[src/rtl/seven_seg_scan_decoder_pkg.sv]
// Shared constants and helpers for the seven-segment scan link.
// The segment patterns must stay in step with the transmit-side driver.
package seven_seg_pkg;

    localparam logic [4:0] SEL_D1    = 5'b01000;
    localparam logic [4:0] SEL_D2    = 5'b00001;
    localparam logic [4:0] SEL_BLANK = 5'b00000;

    localparam logic [7:0] SEG_0 = 8'h3F;
    localparam logic [7:0] SEG_1 = 8'h06;
    localparam logic [7:0] SEG_2 = 8'h5B;
    localparam logic [7:0] SEG_3 = 8'h4F;

    typedef enum logic {WAIT, PULSE} frame_state_t;

    typedef struct packed {
        logic       legal;
        logic [1:0] value;
    } seg_code_t;

    // Exact match including dp; anything else is illegal.
    function automatic seg_code_t seg_decode(input logic [7:0] pattern);
        seg_code_t c;
        c.legal = 1'b1;
        c.value = 2'd0;
        case (pattern)
            SEG_0:   c.value = 2'd0;
            SEG_1:   c.value = 2'd1;
            SEG_2:   c.value = 2'd2;
            SEG_3:   c.value = 2'd3;
            default: c.legal = 1'b0;
        endcase
        return c;
    endfunction

endpackage

[src/rtl/seven_seg_scan_decoder_digit_filter.sv]
// Per-digit glitch filter: decodes the pattern, tracks a candidate value and
// how many consecutive identical samples it has seen, and flags acceptance.
module seg_digit_filter
    import seven_seg_pkg::*;
#(
    parameter int STABLE_CNT = 2
) (
    input  logic       clk,
    input  logic       rst_n,
    input  logic       sample_en_i,
    input  logic [7:0] pattern_i,
    input  logic       flush_i,
    output logic       accept_o,
    output logic [1:0] value_o,
    output logic       illegal_o
);

    localparam logic [3:0] CNT_MAX = 4'(STABLE_CNT);

    logic [1:0] cand_q, cand_d;
    logic [3:0] cnt_q, cnt_d, cnt_smp;
    seg_code_t  code;

    // Acceptance is derived from the sample path only, so the flush (which
    // itself depends on acceptance) never feeds back into accept_o.
    always_comb begin
        code    = seg_decode(pattern_i);
        cand_d  = cand_q;
        cnt_smp = cnt_q;
        if (sample_en_i) begin
            if (!code.legal) begin
                cnt_smp = 4'd0;
            end else if (code.value == cand_q) begin
                cnt_smp = (cnt_q >= CNT_MAX) ? CNT_MAX : cnt_q + 4'd1;
            end else begin
                cand_d  = code.value;
                cnt_smp = 4'd1;
            end
        end
        cnt_d = flush_i ? 4'd0 : cnt_smp;
    end

    assign accept_o  = sample_en_i & code.legal & (cnt_smp == CNT_MAX);
    assign value_o   = cand_d;
    assign illegal_o = sample_en_i & ~code.legal;

    always_ff @(posedge clk or negedge rst_n) begin
        if (!rst_n) begin
            cand_q <= 2'd0;
            cnt_q  <= 4'd0;
        end else begin
            cand_q <= cand_d;
            cnt_q  <= cnt_d;
        end
    end

endmodule

[src/rtl/seven_seg_scan_decoder.sv]
// Receive-side decoder for the two-digit scanned seven-segment bus: filters
// each digit, reports frames, sticky errors and a dead-bus timeout.
module seven_seg_scan_decoder
    import seven_seg_pkg::*;
#(
    parameter int STABLE_CNT = 2,
    parameter int TIMEOUT    = 255
) (
    input  logic       clk,
    input  logic       rst_n,
    input  logic [4:0] seg_sel,
    input  logic [7:0] seg_data,
    input  logic       err_clr,
    output logic [1:0] hp1,
    output logic [1:0] hp2,
    output logic       hp1_valid,
    output logic       hp2_valid,
    output logic       frame_valid,
    output logic       decode_err,
    output logic       sel_err,
    output logic       timeout
);

    localparam logic [15:0] TO_LAST = 16'(TIMEOUT - 1);

    logic [4:0]   sel_q;
    logic [7:0]   data_q;
    logic         is_d1, is_d2, sel_bad;
    logic         acc1, acc2, ill1, ill2, any_acc;
    logic [1:0]   val1, val2;
    logic [15:0]  tcnt_q, tcnt_d;
    logic         timeout_hit;
    logic [1:0]   hp1_q, hp2_q;
    logic         hp1_valid_q, hp2_valid_q, frame_valid_q;
    logic         decode_err_q, sel_err_q, timeout_q;
    logic         seen1_q, seen2_q, seen1_nx, seen2_nx;
    frame_state_t state_q;

    assign is_d1   = (sel_q == SEL_D1);
    assign is_d2   = (sel_q == SEL_D2);
    assign sel_bad = !(is_d1 || is_d2 || (sel_q == SEL_BLANK));

    seg_digit_filter #(.STABLE_CNT(STABLE_CNT)) u_digit1 (
        .clk         (clk),
        .rst_n       (rst_n),
        .sample_en_i (is_d1),
        .pattern_i   (data_q),
        .flush_i     (timeout_hit),
        .accept_o    (acc1),
        .value_o     (val1),
        .illegal_o   (ill1)
    );

    seg_digit_filter #(.STABLE_CNT(STABLE_CNT)) u_digit2 (
        .clk         (clk),
        .rst_n       (rst_n),
        .sample_en_i (is_d2),
        .pattern_i   (data_q),
        .flush_i     (timeout_hit),
        .accept_o    (acc2),
        .value_o     (val2),
        .illegal_o   (ill2)
    );

    assign any_acc     = acc1 | acc2;
    assign timeout_hit = !any_acc && (tcnt_q == TO_LAST);
    assign seen1_nx    = seen1_q | acc1;
    assign seen2_nx    = seen2_q | acc2;

    always_comb begin
        tcnt_d = tcnt_q;
        if (any_acc)
            tcnt_d = 16'd0;
        else if (tcnt_q != 16'hFFFF)
            tcnt_d = tcnt_q + 16'd1;
    end

    always_ff @(posedge clk or negedge rst_n) begin
        if (!rst_n) begin
            sel_q         <= SEL_BLANK;
            data_q        <= 8'd0;
            tcnt_q        <= 16'd0;
            hp1_q         <= 2'd0;
            hp2_q         <= 2'd0;
            hp1_valid_q   <= 1'b0;
            hp2_valid_q   <= 1'b0;
            frame_valid_q <= 1'b0;
            decode_err_q  <= 1'b0;
            sel_err_q     <= 1'b0;
            timeout_q     <= 1'b0;
            seen1_q       <= 1'b0;
            seen2_q       <= 1'b0;
            state_q       <= WAIT;
        end else begin
            sel_q  <= seg_sel;
            data_q <= seg_data;
            tcnt_q <= tcnt_d;

            // A new error in the clear cycle keeps the flag set.
            decode_err_q <= (ill1 | ill2) | (decode_err_q & ~err_clr);
            sel_err_q    <= sel_bad | (sel_err_q & ~err_clr);

            if (any_acc)
                timeout_q <= 1'b0;
            else if (timeout_hit)
                timeout_q <= 1'b1;

            if (acc1) begin
                hp1_q       <= val1;
                hp1_valid_q <= 1'b1;
            end else if (timeout_hit) begin
                hp1_valid_q <= 1'b0;
            end

            if (acc2) begin
                hp2_q       <= val2;
                hp2_valid_q <= 1'b1;
            end else if (timeout_hit) begin
                hp2_valid_q <= 1'b0;
            end

            case (state_q)
                WAIT: begin
                    if (seen1_nx && seen2_nx) begin
                        frame_valid_q <= 1'b1;
                        seen1_q       <= 1'b0;
                        seen2_q       <= 1'b0;
                        state_q       <= PULSE;
                    end else begin
                        frame_valid_q <= 1'b0;
                        seen1_q       <= seen1_nx;
                        seen2_q       <= seen2_nx;
                    end
                end
                PULSE: begin
                    frame_valid_q <= 1'b0;
                    seen1_q       <= seen1_nx;
                    seen2_q       <= seen2_nx;
                    state_q       <= WAIT;
                end
                default: state_q <= WAIT;
            endcase

            if (timeout_hit) begin
                seen1_q <= 1'b0;
                seen2_q <= 1'b0;
            end
        end
    end

    assign hp1         = hp1_q;
    assign hp2         = hp2_q;
    assign hp1_valid   = hp1_valid_q;
    assign hp2_valid   = hp2_valid_q;
    assign frame_valid = frame_valid_q;
    assign decode_err  = decode_err_q;
    assign sel_err     = sel_err_q;
    assign timeout     = timeout_q;

endmodule
[config.mk]
export PLATFORM = asap7
export DESIGN_NAME = seven_seg_scan_decoder
export DESIGN_NICKNAME = d
export VERILOG_FILES = /design/src/rtl/seven_seg_scan_decoder_pkg.sv /design/src/rtl/seven_seg_scan_decoder_digit_filter.sv /design/src/rtl/seven_seg_scan_decoder.sv
export SDC_FILE = /design/constraint.sdc
export NUM_CORES = 1
export LEC_CHECK = 0
export BUFFER_PORTS_ARGS = -buffer_cell BUFx2_ASAP7_75t_R
export CELL_PAD_IN_SITES_DETAIL_PLACEMENT = 0
export CELL_PAD_IN_SITES_GLOBAL_PLACEMENT = 2
export CORE_ASPECT_RATIO = 0.7
export CORE_MARGIN = 1
export CORE_UTILIZATION = 42
export CORNER = TC
export DETAILED_ROUTE_END_ITERATION = 8
export PLACE_DENSITY = 0.82
export SLEW_MARGIN = 30
export SYNTH_ARGS = -nofsm -noshare
export SYNTH_HDL_FRONTEND = slang
export SYNTH_SLANG_ARGS = --single-unit
[constraint.sdc]
# times in ps, capacitances in fF
create_clock -name clk -period 479 [get_ports clk]
set_input_delay 23.95 -clock clk [delete_from_list [all_inputs] [get_ports clk]]
set_output_delay 23.95 -clock clk [all_outputs]
set_load 2 [all_outputs]
## After elaboration in Yosys (flattened, before gate mapping)

Index checks and enable logic that the tools add are counted.

- Bits of input ports: 16
- Bits in writable memories: 0
- Register bits: 53
- Logic and storage cells: 96
- Latch bits: 0
- Output and inout port bits: 10
- ROM bits: 0
- Memories kept: 0

- $add $sub $neg: 3
- Magnitude comparators: 2
- Equality and inequality tests: 12
- $mul: 0
- Shifts and indexed selects: 0
- Reductions and logical operators: 12
- Bitwise operators: 17
- Muxes and demuxes: 33
- Divide/modulo/power cells: 0

Operator list:

| kind | count |
|---|---|
| 4-bit 2-to-1 mux | 10 |
| 16-bit 2-to-1 mux | 2 |
| 16-bit by 1-bit adder with 16-bit output, second input constant | 1 |
| 16-bit by 8-bit equality test with 1-bit output, second input constant | 1 |
| 8-bit by 7-bit equality test with 1-bit output, second input constant | 2 |
| 16-bit != test, second input constant | 1 |
| 2-bit 2-to-1 mux | 6 |
| 1-bit 2-to-1 mux | 11 |
| 4-bit by 1-bit adder with 4-bit output, second input constant | 2 |
| 1-bit bitwise AND | 8 |
| 4-bit by 2-bit equality test with 1-bit output, second input constant | 2 |
| 8-bit by 3-bit equality test with 1-bit output, second input constant | 1 |
| 8-bit by 6-bit equality test with 1-bit output, second input constant | 1 |
| 4-bit by 2-bit >= comparator with 1-bit output, second input constant | 2 |
| 2-bit nonzero test | 4 |
| 1-bit bitwise OR | 6 |
| 1-bit case mux with 2 select lines | 3 |
| 2-bit case mux with 3 select lines | 1 |
| 5-bit by 1-bit equality test with 1-bit output, second input constant | 1 |
| 5-bit by 4-bit equality test with 1-bit output, second input constant | 1 |
| 5-bit logical NOT | 1 |
| 2-bit equality test | 2 |
| 4-bit OR reduction | 1 |
| 1-bit inverter | 3 |
| 3 further kinds | 6 |

## Longest topological paths before layout

- Depth after elaboration: 13
- Gate-level depth with buffers: 8
- Gate-level depth less buffers: 6

## By module

Synthesis repeated with hierarchy kept, for this count alone.

- Cell total of the unflattened synthesis: 280
- Area, all modules: 39.308 um^2

By module, submodules not included:

| module | cells an instance | sequential area each (um^2) | times used | area an instance (um^2) |
|---|---|---|---|---|
| seven_seg_scan_decoder | 177 | 15.542 | 1 | 26.900 |
| seg_digit_filter at u_digit2 | 52 | 2.274 | 1 | 6.342 |
| seg_digit_filter at u_digit1 | 51 | 2.274 | 1 | 6.065 |

## Worst setup path before layout

No wires, ideal clock.

- Kind: register to register
- Start point: register data_q[3]
- End point: register hp1_valid_q, in the netlist hp1_valid
- Clock period less this slack: 356.9 ps
- Library setup time: 28.2 ps
- Data required time: 450.8 ps
- Arrival: 328.7 ps
- Stages on the path, launching flop included: 9
- Path slack: 122.1 ps
- Path buffers: 2
- Path through: DFFASRHQNx1 NOR2x1 AND5x1 AO32x1 BUFx2 XNOR2x2 OA33x2 BUFx2 AOI22x1

- Longest elaborated chain between the ends: 12
- Elaborated cells between the ends (all ways): 26
- Those cells by class: eq/ne: 8; mux: 9; bitwise: 5; reduce/logical: 4

RTL lines:

| item | RTL line | source |
|---|---|---|
| start: declaration | seven_seg_scan_decoder.sv:27 | `logic [7:0] data_q;` |
| start signal: assignment | seven_seg_scan_decoder.sv:96 | `data_q <= seg_data;` |
| 8-bit by 7-bit equality test with 1-bit output / 8-bit by 3-bit equality test with 1-bit output (equally long branches) | seven_seg_scan_decoder_pkg.sv:26 | `case (pattern)` |
| 2-bit case mux with 3 select lines | seven_seg_scan_decoder_pkg.sv:26 |  |
| 2-bit equality test | seven_seg_scan_decoder_digit_filter.sv:33 | `end else if (code.value == cand_q) begin` |
| 4-bit 2-to-1 mux | seven_seg_scan_decoder_digit_filter.sv:33 |  |
| 4-bit 2-to-1 mux | seven_seg_scan_decoder_digit_filter.sv:31 | `if (!code.legal) begin` |
| 4-bit 2-to-1 mux | seven_seg_scan_decoder_digit_filter.sv:30 | `if (sample_en_i) begin` |
| 4-bit by 2-bit equality test with 1-bit output | seven_seg_scan_decoder_digit_filter.sv:43 | `assign accept_o = sample_en_i & code.legal & (cnt_smp == CNT_MAX);` |
| 1-bit bitwise AND | seven_seg_scan_decoder_digit_filter.sv:43 |  |
| 1-bit bitwise OR | seven_seg_scan_decoder.sv:65 | `assign any_acc = acc1 \| acc2;` |
| 1-bit logical NOT | seven_seg_scan_decoder.sv:66 | `assign timeout_hit = !any_acc && (tcnt_q == TO_LAST);` |
| 1-bit logical AND | seven_seg_scan_decoder.sv:66 |  |
| 2-bit nonzero test (no source line) | n/a |  |
| end signal: assignment | seven_seg_scan_decoder.sv:85 | `hp1_valid_q <= 1'b0;` |
| end signal: assignment | seven_seg_scan_decoder.sv:110 | `hp1_valid_q <= 1'b1;` |
| end signal: assignment | seven_seg_scan_decoder.sv:112 | `hp1_valid_q <= 1'b0;` |
| end: declaration | seven_seg_scan_decoder.sv:34 | `logic hp1_valid_q, hp2_valid_q, frame_valid_q;` |

Several ways; a longest one is shown, not always the timed one.
A chain may end at the register's enable or synchronous reset.

## Worst setup path after layout

- Start point: register data_q[3]
- End point: register tcnt_q[14]

- Longest elaborated chain between the ends: 10
- Elaborated cells between the ends (all ways): 24
- Those cells by class: eq/ne: 8; mux: 9; bitwise: 5; reduce/logical: 2

RTL lines:

| item | RTL line | source |
|---|---|---|
| 8-bit by 7-bit equality test with 1-bit output / 8-bit by 3-bit equality test with 1-bit output (equally long branches) | seven_seg_scan_decoder_pkg.sv:26 |  |
| 2-bit case mux with 3 select lines | seven_seg_scan_decoder_pkg.sv:26 |  |
| 2-bit equality test | seven_seg_scan_decoder_digit_filter.sv:33 |  |
| 4-bit 2-to-1 mux | seven_seg_scan_decoder_digit_filter.sv:33 |  |
| 4-bit 2-to-1 mux | seven_seg_scan_decoder_digit_filter.sv:31 |  |
| 4-bit 2-to-1 mux | seven_seg_scan_decoder_digit_filter.sv:30 |  |
| 4-bit by 2-bit equality test with 1-bit output | seven_seg_scan_decoder_digit_filter.sv:43 |  |
| 1-bit bitwise AND | seven_seg_scan_decoder_digit_filter.sv:43 |  |
| 1-bit bitwise OR (*) | seven_seg_scan_decoder.sv:65 |  |
| 16-bit 2-to-1 mux / 2-bit nonzero test (equally long branches) | n/a |  |
| end signal: assignment | seven_seg_scan_decoder.sv:97 | `tcnt_q <= tcnt_d;` |
| end: declaration | seven_seg_scan_decoder.sv:31 | `logic [15:0] tcnt_q, tcnt_d;` |

Every way passes the cells marked *; elsewhere a longest branch is shown, timed or not.

==> reports/results.tsv <==
stage	metric	value	unit
outcome	outcome	finished, final reports clean	
layout	share of layout cells above drive strength 1	39.4	%
floorplan	die height	9.91	um
sta	RSZ-0062 raised after global routing	false	
critical_path	WP data arrival	460	ps
detailed_routing	via count	2551	
detailed_routing	detailed-route DRC error count	0	
detailed_routing	drt initial violations	54	
power	Peak VDD IR	0.00199	V
power	Pwr Density	4220	nW/um^2
clock_network	TritonCTS buffer count	5	
sta	hold_ws	5.26	ps
synthesis	area share of the largest cell type after synthesis	53.5	%
synthesis	Mapped Avg Cell Area	0.163	um^2
synthesis	synthesized area	37.5	um^2
clock_network	CTS Sinks	53	
floorplan	floorplan row count	28	
sta	final-report hold violation count	0	
hold_path	hold crit path type	in -> reg	
grt	gr ovfl total	0	
synthesis	number of synthesized register bits	53	
clock_network	Setup Fix Bufs, Post-CTS	0	
layout	antenna diode count	0	
critical_path	Worst setup SP type	flop	
clock_network	post_cts resized	0	
synthesis	Synth async-reset ratio	100	%
clock_network	H-tree depth	2	
critical_path	WP data required	533	ps
detailed_routing	Routed Antenna Nets	0	
clock_network	clock buffer depth	2	
placed_design	placer congestion estimate	0.550	
floorplan	I/O pins	26	
placed_design	HPWL Detailed	473	um
sta	minimum clock period	407	ps
layout	register area	20.1	um^2
detailed_routing	WL per Instance	1.59	um
grt	largest net degree at the start of global routing	23	
synthesis	top cells by area, synth	DFFASRHQNx1 54%, OA21x2 4.9%, XOR2x2 4.3%	
layout	nets	370	
floorplan	area of the core	84.9	um^2
synthesis	register area share after synthesis	53.5	%
placed_design	Placed Instances	360	
layout	non-filler instance count after layout	411	
sta	skew final	5.16	ps
synthesis	leading area contributor after synthesis	DFFASRHQNx1	
power	Pleak	0.0359	uW
sta	final setup vio count	0	
clock_network	insertion delay to the later sink of the worst-skew pair	60	ps
layout	Area Growth Syn to Fin	26.5	%
clock_network	cts hold-fix bufs	43	
sta	Slew headroom	70.9	%
floorplan	die area	132	um^2
sta	worst slew pin tran	93.3	ps
floorplan	Initial Util	44.2	%
detailed_routing	routed wire length	654	um
critical_path	Max FO, Critical Path	22	
grt	first-pass GRT wire length	1100	um
clock_network	CTS clock-pin slew for the worst setup and hold paths	27	ps
clock_network	CTS tree	done	
clock_network	Clock Tree Root	BUFx4	
grt	vias in the first global route	2344	
critical_path	Crit Path Category	reg -> reg	
synthesis	Yosys cell types	33	
sta	f_max	2.46	GHz
sta	Final Cycle Share	84.9	%
critical_path	CP Capture Type	flop	
placed_design	I/O Buffers	25	
grt	GRT Total Usage	6.53	%
sta	Final Max Slew Viols	0	
floorplan	Horiz. Die Dim	13.3	um
detailed_routing	Pre-Repair DR Iteration Count	3	
synthesis	Mapped Cells	230	
layout	# fillers	446	
detailed_routing	drt via density	6.21	
flow_run	max-cap violation count	0	
sta	TNS Setup	0	ps
layout	area of the multi-input gates	15.5	um^2
synthesis	Top FF cell, synth	DFFASRHQNx1	
synthesis	Ys Warns	1	
worst max-delay path: stages, from the launching register on:
cell and delay (ps):
DFFASRHQNx1 70, NOR2x1 19, AND5x1 59, AO22x1 63, NAND2x1 39, OA33x2 81, OA211x2 62
logic make-up (layout without fill, tap and decap cells):
family                    count (synthesis)  after routing  share of synthesized area [%]
AOI/OAI and AO/OA                        61             61                           19.5
xor gates and xnor gates                 14             14                           5.98
buffers and inverters                    38            111                           5.05
DFF                                      53             53                           53.5
other                                     1             53                          0.117
and+or+nand+nor                          63             63                           15.8
layout make-up:
class                   count  area share (%)
clock buffers               8            2.24
tie cells                  53            4.88
inverters                  33            3.04
repair buffers             70            11.4
multi-input cells         138            32.6
well taps                  56            3.44
flip-flops and latches     53            42.3
cells in the final DEF, fill, tap and decap left out, types with 2 or more instances in the layout:
| cell type | count |
|---|---|
| AND2x2 | 10 |
| AND3x1 | 7 |
| AND4x1 | 7 |
| AND5x1 | 3 |
| AO21x1 | 10 |
| AO31x2 | 2 |
| AO32x1 | 5 |
| AOI211x1 | 2 |
| AOI21x1 | 4 |
| AOI22x1 | 4 |
| BUFx12 | 2 |
| BUFx2 | 68 |
| BUFx4 | 5 |
| BUFx8 | 2 |
| DFFASRHQNx1 | 53 |
| INVx1 | 33 |
| NAND2x1 | 6 |
| NOR2x1 | 5 |
| OA211x2 | 5 |
| OA21x2 | 18 |
| OA31x2 | 2 |
| OAI21x1 | 5 |
| OR2x2 | 8 |
| OR3x1 | 8 |
| OR4x1 | 5 |
| OR5x1 | 3 |
| TIEHIx1 | 53 |
| XNOR2x2 | 4 |
| XOR2x2 | 10 |
synthesized netlist by cell type, drive strengths merged, types with 6 or more instances:
cell type / n
AND3: 7
NOR2: 6
AO21: 10
NAND2: 6
OR3: 8
AND2: 10
DFFASRHQN: 53
OA21: 18
INV: 33
XOR2: 10
AND4: 7
OR2: 8
per-layer routing:
| layer | part of all wire, % | wire length, um | global-route usage, % | vias to the layer above |
|---|---|---|---|---|
| M4 | 9.5 | 62 | 2.88 | 18 |
| M2 | 44 | 287 | 16.5 | 1425 |
| M6 | 0 | 0 | 0 | 0 |
| M1 | - | - | - | 997 |
| M3 | 44 | 291 | 11.4 | 111 |
| M7 | 0 | 0 | 0 | - |
| M5 | 1.7 | 11 | 1.50 | 0 |
state kept, by name (all words and copies together), names as in the netlist:
name	flops
decode_err	1
sel_err	1
data_q	8
timeout	1
u_digit2.cand_q	2
u_digit2.cnt_q	4
sel_q	5
seen1_q	1
hp2	2
u_digit1.cand_q	2
hp1_valid	1
hp1	2
seen2_q	1
hp2_valid	1
u_digit1.cnt_q	4
tcnt_q	16
state_q	1
power by group:
group / internal [uW] / switching (uW)
Combinational: 14.1 / 12.4
Sequential: 88.4 / 3.88
Clock: 41.7 / 40.0
worst paths after layout:
path / depth (start not counted) / slack [ps] / endpoint / startpoint
max reg2reg: 6 / 72 / tcnt_q[14] / data_q[3]
max: 6 / 72 / tcnt_q[14] / data_q[3]
min in group asynchronous: 4 / 9 / u_digit2.cand_q[1] / rst_n
max in group asynchronous: 4 / 432 / tcnt_q[4] / rst_n
min: 4 / 5 / decode_err / err_clr
min reg2reg: 1 / 56 / hp1_valid / hp1_valid
metrics by stage:
step / instance area (um^2) / worst slack [ps] / utilization, % / total power [uW]
after floorplan: 39.8 / 122 / - / 108
after global placement: 42.8 / 90.4 / 50.4 / 114
after detailed placement: 43.3 / 79.9 / 51.0 / 116
after CTS: 47.5 / 75.9 / 55.9 / 202
after global routing: 47.5 / 59.0 / 55.9 / 208
final: 47.5 / 72.4 / 55.9 / 200
(Power assumes the default switching activity.)
